<file path="src/rtl/autosym_restriction_eval.sv">
// autosym_restriction_eval: maps a full N_IN-bit input vector through a
// loadable XOR transform onto K reduced variables, then evaluates a loadable
// sum-of-products cube list on the reduced vector, one cube per cycle.
module autosym_restriction_eval #(
    parameter int unsigned N_IN      = 15,
    parameter int unsigned K         = 8,
    parameter int unsigned MAX_CUBES = 32
) (
    input  logic            clk,
    input  logic            rst,
    input  logic            cfg_we,
    input  logic [1:0]      cfg_sel,
    input  logic [4:0]      cfg_addr,
    input  logic [15:0]     cfg_data,
    output logic            busy,
    input  logic            in_valid,
    output logic            in_ready,
    input  logic [N_IN-1:0] in_x,
    output logic            out_valid,
    input  logic            out_ready,
    output logic            out_y
);

    localparam int unsigned IDX_W  = $clog2(MAX_CUBES);
    localparam int unsigned CNT_W  = IDX_W + 1;
    localparam int unsigned ROW_AW = (K > 1) ? $clog2(K) : 1;

    typedef enum logic [1:0] {
        IDLE  = 2'd0,
        XFORM = 2'd1,
        EVAL  = 2'd2,
        DONE  = 2'd3
    } state_t;

    state_t            state_q;

    // Programmable tables
    logic [N_IN-1:0]   rows_q [K];
    logic [K-1:0]      care_q [MAX_CUBES];
    logic [K-1:0]      val_q  [MAX_CUBES];
    logic [CNT_W-1:0]  count_q;

    // Datapath registers
    logic [N_IN-1:0]   x_q;
    logic [K-1:0]      z_q;
    logic [IDX_W-1:0]  idx_q;

    logic [K-1:0]      z_next_c;
    logic              cube_hit_c;
    logic              cube_last_c;
    logic [5:0]        cnt_raw_c;
    logic [CNT_W-1:0]  cnt_clamped_c;

    // Reduced vector: each z bit is the parity of x masked by its transform row
    always_comb begin
        z_next_c = '0;
        for (int i = 0; i < K; i++) begin
            z_next_c[i] = ^(x_q & rows_q[i]);
        end
    end

    // Cube match on the current index and end-of-list detection
    always_comb begin
        cube_hit_c  = (((z_q ^ val_q[idx_q]) & care_q[idx_q]) == '0);
        cube_last_c = (CNT_W'(idx_q) == (count_q - CNT_W'(1)));
    end

    // Cube count write payload, saturated at the table depth
    always_comb begin
        cnt_raw_c = cfg_data[5:0];
        if (32'(cnt_raw_c) > MAX_CUBES) begin
            cnt_clamped_c = CNT_W'(MAX_CUBES);
        end else begin
            cnt_clamped_c = CNT_W'(cnt_raw_c);
        end
    end

    // Configuration tables; writes land only while idle, dropped otherwise
    always_ff @(posedge clk) begin
        if (rst) begin
            for (int i = 0; i < K; i++) begin
                rows_q[i] <= '0;
            end
            for (int j = 0; j < MAX_CUBES; j++) begin
                care_q[j] <= '0;
                val_q[j]  <= '0;
            end
            count_q <= '0;
        end else if (cfg_we && (state_q == IDLE)) begin
            case (cfg_sel)
                2'd0: begin
                    if (32'(cfg_addr) < K) begin
                        rows_q[cfg_addr[ROW_AW-1:0]] <= cfg_data[N_IN-1:0];
                    end
                end
                2'd1: begin
                    care_q[cfg_addr[IDX_W-1:0]] <= cfg_data[K-1:0];
                    val_q[cfg_addr[IDX_W-1:0]]  <= cfg_data[2*K-1:K];
                end
                2'd2: begin
                    count_q <= cnt_clamped_c;
                end
                default: begin
                end
            endcase
        end
    end

    // Evaluation FSM with registered handshake outputs
    always_ff @(posedge clk) begin
        if (rst) begin
            state_q   <= IDLE;
            out_valid <= 1'b0;
            out_y     <= 1'b0;
            busy      <= 1'b0;
            in_ready  <= 1'b1;
            x_q       <= '0;
            z_q       <= '0;
            idx_q     <= '0;
        end else begin
            case (state_q)
                IDLE: begin
                    if (in_valid) begin
                        x_q      <= in_x;
                        state_q  <= XFORM;
                        busy     <= 1'b1;
                        in_ready <= 1'b0;
                    end
                end
                XFORM: begin
                    z_q   <= z_next_c;
                    idx_q <= '0;
                    if (count_q == '0) begin
                        out_y     <= 1'b0;
                        out_valid <= 1'b1;
                        state_q   <= DONE;
                    end else begin
                        state_q <= EVAL;
                    end
                end
                EVAL: begin
                    if (cube_hit_c) begin
                        out_y     <= 1'b1;
                        out_valid <= 1'b1;
                        state_q   <= DONE;
                    end else if (cube_last_c) begin
                        out_y     <= 1'b0;
                        out_valid <= 1'b1;
                        state_q   <= DONE;
                    end else begin
                        idx_q <= idx_q + IDX_W'(1);
                    end
                end
                DONE: begin
                    if (out_ready) begin
                        out_valid <= 1'b0;
                        busy      <= 1'b0;
                        in_ready  <= 1'b1;
                        state_q   <= IDLE;
                    end
                end
                default: begin
                    state_q <= IDLE;
                end
            endcase
        end
    end

endmodule

</file>
<file path="config.mk">
export PLATFORM = asap7
export DESIGN_NAME = autosym_restriction_eval
export DESIGN_NICKNAME = d
export VERILOG_FILES = /design/src/rtl/autosym_restriction_eval.sv
export SDC_FILE = /design/constraint.sdc
export NUM_CORES = 1
export LEC_CHECK = 0
export BUFFER_PORTS_ARGS = -buffer_cell BUFx2_ASAP7_75t_R
export CAP_MARGIN = 15
export CORE_MARGIN = 2.5
export CORE_UTILIZATION = 57
export CORNER = TC
export CTS_CLUSTER_SIZE = 30
export DETAILED_ROUTE_END_ITERATION = 6
export PLACE_DENSITY_LB_ADDON = 0.15
export SETUP_SLACK_MARGIN = 20.0
export SLEW_MARGIN = 20
export SYNTH_ARGS = -nofsm -noshare
export SYNTH_HDL_FRONTEND = slang
export SYNTH_SLANG_ARGS = --single-unit
</file>
<file path="constraint.sdc">
# times in ps, capacitances in fF
create_clock -name clk -period 390 [get_ports clk]
set_clock_uncertainty 10 [all_clocks]
set_input_delay 58.5 -clock clk [delete_from_list [all_inputs] [get_ports clk]]
set_output_delay 58.5 -clock clk [all_outputs]
set_load 2 [all_outputs]
</file>
; After elaboration in Yosys (flattened, before gate mapping)
; Memories as Yosys holds them, arrays and structs flattened. A register that Yosys moved wholly into a read port is not among the register bits.
; Index checks and enable logic that the tools add are counted.
; Widths: inputs -> output; s select.
[totals]
n_memories = 3
ff_bits = 40
mem_bits_rw = 632
word_cells = 112
out_inout_bits = 4
[op_classes]
mux = 48
n_lt_le_gt_ge = 2
bitwise = 10
eq_ne = 12
n_addsub = 2
n_reduce_logical = 26
[memory_table]
columns = memory, words, word_bits, rd, rd_clocked_by_memory_dff, wr, line_no
row1 = care_q, 32, 8, 1, 1, 32, 39  ; logic [K-1:0] care_q [MAX_CUBES];
row2 = val_q, 32, 8, 1, 1, 32, 40  ; logic [K-1:0] val_q [MAX_CUBES];
row3 = rows_q, 8, 15, 8, 0, 8, 38  ; logic [N_IN-1:0] rows_q [K];
[ops]
columns = cell, n
row1 = $and 15x15->15, 8
row2 = $reduce_xor 15->1, 8
row3 = $mux 5, 8
row4 = $mux 1, 25
row5 = $mux 8, 2
row6 = $reduce_or 8->1, 2
row7 = $mux 15, 1
row8 = $reduce_or 15->1, 1
row9 = $reduce_and 3->1, 4
row10 = $ne 2x2->1 const B, 5
row11 = $pmux 5 s2, 1
row12 = $and 8x8->8, 1
row13 = $logic_not 8->1, 1
row14 = $mux 2, 4
row15 = $pmux 2 s4, 1
row16 = $xor 8x8->8, 1
row17 = $eq 2x2->1 const B, 3
row18 = $eq 5x6->1, 1
row19 = $gt 6x6->1 const B, 1
row20 = $logic_not 6->1, 1
row21 = $mux 6, 1
row22 = $pmux 1 s2, 3
row23 = $sub 6x1->6 const B, 1
row24 = $add 5x1->5 const B, 1
row25 = 11 further kinds, 15

; Longest topological paths before layout
[logic_depth]
depth_word = 8
mapped_depth = 14

; Worst setup path before layout
; OpenSTA, ideal clock, no wires.
[synth_path]
kind = register to register
from = register with a tool-made name
to = register with a tool-made name
slack_ps = -59.2
period_less_slack_ps = 449.2
path_stages_with_launch = 13
arrival_ps = 418.9
t_required_ps = 359.6
cell_sequence = DFFHQNx1 BUFx3 BUFx3 OA211x2 OR3x1 AO33x2 OR3x1 XNOR2x1 AO222x2 NOR3x2 BUFx6f OA211x2 OA31x2

==> flow_metrics.tcl <==
set metrics [dict create \
    outcome "complete, but fails checks" \
    violations "setup timing" \
    critPathKind "reg2reg" \
    synth_top_area_share_pct 39.5 \
    clk_pin_slew_worst_paths_ps 18 \
    h-tree-depth 2 \
    cpPeakStageDelay_ps 71 \
    synth_cell_types 41 \
    endpoint_kind "flop" \
    power_frac_clock_pct 40.0 \
    arrival_ps 574 \
    grt_pass1_wl_um 17700 \
    synth_warnings 1 \
    numCtsBuffers 39 \
    synth_common_cells "756 x INVx1, 677 x DFFHQNx1, 628 x OR3x1" \
    grt_max_degree 181 \
    drv_slew 0 \
    path_cells "BUFx6f > BUFx12f > BUFx12f > NAND2x1 > OA211x2 > OR3x1 > AO33x2 > OR3x1 > XNOR2x1 > AO222x2 > NOR3x2 > BUFx6f > OAI21x1 > AOI221x1" \
    pre_cts_ws_ps -108 \
    power_density_nw_per_um2 7170 \
    row_count 108 \
    vdd_drop_max_mv 3.61 \
    ys_seq_area_share_pct 39.5 \
    p_sw_share_pct 23.9 \
    syn_area_um2 499 \
    crit_family "compound AO/OA/AOI/OAI gates" \
    async_flop_share_pct 0 \
    synth_top_area_cell "DFFHQNx1" \
    io_buffer_count 46 \
    power_frac_comb_pct 5.1 \
    num-nets-final 4315 \
    layout-drive-gt1-share_pct 24.5 \
    seq_power_share_pct 54.9 \
    p_switching_uw 913 \
    period_share_pct 130 \
    internal-power_uw 2900 \
    finalSetupViolCount 13 \
    vias 35894 \
    syn_nets 4307 \
    drtIter0Drc 1042 \
    gr-usage-all-layers_pct 11.7 \
    wl_per_cell_um 2.65 \
    routabilityCongestion 0.594 \
    cp_slowest_cell "DFFHQNx3" \
    start_util_pct 58.0 \
    grt_pass1_vias 30429 \
    cts_sinks 677 \
    drv_cap 0 \
    die_y_um 34.6 \
    clockRootBuffer "BUFx8" \
    core_um2 861 \
    hold_violations 0 \
    synth.most_common_cell "INVx1" \
    yosys-top-cells-area "DFFHQNx1 40%, OR3x1 11%, AO21x1 11%, INVx1 6.6%, BUFx2 5.1%" \
    crit_fanout 7 \
    firstDrtPassIters 5 \
    drtAntennaViolNets 0 \
    areaGrowthSynthToFinish_pct 6.49 \
    antennaDiodeCount 0 \
    synth_seq_cells 677 \
    wl_um 12100 \
    p_leak_uw 0.600 \
    synth_flop_cell "DFFHQNx1" \
    ctsLongestPathBuffers 3 \
    fmaxAchievable_mhz 1980 \
    rsz0062_at_grt "yes" \
    clock_latency_ps 103 \
    reg2reg_setup_slack_ps -115 \
    worst_slack_ps -115 \
    fin_crit_ps 505 \
    gr-total-overflow 0 \
    die_x_um 34.6 \
    worst_pin_slew_ps 301 \
    crit_required_ps 459 \
    syn_avg_cell_area_um2 0.117 \
    synthCells 4264 \
    num_io_pins 47 \
    critical_path_buf_inv_count 4 \
    die-area_um2 1200 \
    place_hpwl_um 7910 \
    holdCritPathClass "in2reg" \
    vias_per_cell 7.85 \
    drc 0 \
    max_slew_margin_pct 5.98 \
    cp_num_cells 14 \
    cts_tree "done" \
    finalSetupTns_ps -1366 \
    rr_worst_depth 14 \
    cp-start-kind "flop" \
]
## metal layers
metal	part of all wire, %	routed length (um)	global-route usage, %	vias to the layer above
M7	0	0	0	-
M5	1.6	200	1.50	4
M2	39	4690	29.2	19517
M3	48	5800	23.3	2316
M4	12	1440	2.54	132
M6	0.033	4	0	0
M1	-	-	-	13925
## final cells by class
type                            instances  area, um^2
Fill cell                            4617         330
Multi-Input combinational cell       2443         239
Sequential cell                       677         197
Timing Repair Buffer                  353        38.0
Inverter                              758        33.2
Clock buffer                           56        14.1
Tap cell                              271        7.90
Clock inverter                         12        1.68
## cell families (layout without fill, tap and decap cells)
family / after synthesis / in the layout / synth area share [%]
compound gates: 1083 / 1083 / 22.0
xor+xnor: 123 / 123 / 3.96
fa+ha+maj: 1 / 1 / 0.0263
buf+inv: 1145 / 1179 / 12.6
flops: 677 / 677 / 39.5
simple gates: 1235 / 1236 / 21.8
## worst reg2reg max path, stage by stage (launching register included)
cell	delay (ps)
DFFHQNx3	71
BUFx6f	28
BUFx12f	23
BUFx12f	29
NAND2x1	8
OA211x2	35
OR3x1	32
AO33x2	42
OR3x1	37
XNOR2x1	25
AO222x2	51
NOR3x2	25
BUFx6f	27
OAI21x1	10
AOI221x1	30
## state kept, by name, summed over array words and instances, names as in the netlist, 2 cells and up, named ones only
signal   count
count_q      6
z_q          8
val_q      256
rows_q     120
idx_q        5
x_q         15
care_q     256
state_q      2
## power groups by stage
stage	Clock, uW	Sequential [uW]	Combinational, uW
2_1_floorplan	0	2150	150
4_1_cts	1530	2100	190
3_5_place_dp	0	2170	184
3_3_place_gp	0	2170	184
6_report	1520	2090	195
5_1_grt	1580	2090	203
## how the worst min path moves through the flow
| stage | start | end | cells after the start |
|---|---|---|---|
| after floorplan | out_ready | state_q[1] | 1 |
| after global placement | rows_q[4][10] | rows_q[4][10] | 2 |
| after detailed placement | val_q[10][3] | val_q[10][3] | 2 |
| after CTS | cfg_data[14] | val_q[2][6] | 2 |
| after global routing | cfg_data[14] | val_q[6][6] | 2 |
| final | cfg_data[14] | val_q[1][6] | 2 |
## per-stage QoR
stage | total power [uW] | std cells | hold WS, ps | utilization (%) | cell area, um^2
detailed placement | 2350 | 4452 | 56.8 | 59.1 | 509
finish | 3810 | 4570 | 6.70 | 61.7 | 532
global route | 3870 | 4570 | 1.55 | 61.7 | 532
floorplan | 2300 | 4264 | 51.9 | - | 500
global placement | 2350 | 4452 | 55.5 | 59.1 | 509
CTS | 3810 | 4563 | 1.00 | 61.5 | 530
## layout by cell type, fill, tap and decap left out, types with 15 or more instances in the layout
master    count
AND2x2       85
BUFx2        83
OR3x1       628
OR2x2        54
BUFx3       157
INVx1       754
BUFx4f       18
NOR2x1      116
XNOR2x2     120
AO21x1      609
OA211x2     204
OR4x1        15
BUFx16f      35
OAI21x1      61
BUFx6f       93
DFFHQNx1    674
OA21x2      108
AND3x1       36
NAND2x1     278
AO33x2       23
AO32x1       37
## timing repair
action	in CTS	in global routing
setup buffers	6	4
cloned	3	1
pin swaps	8	10
endpoints found under the hold margin	20	0
setup endpoints to repair	19	133
hold buffers	34	0
gates resized for setup	22	12
Power figures use the tool's default switching activity.
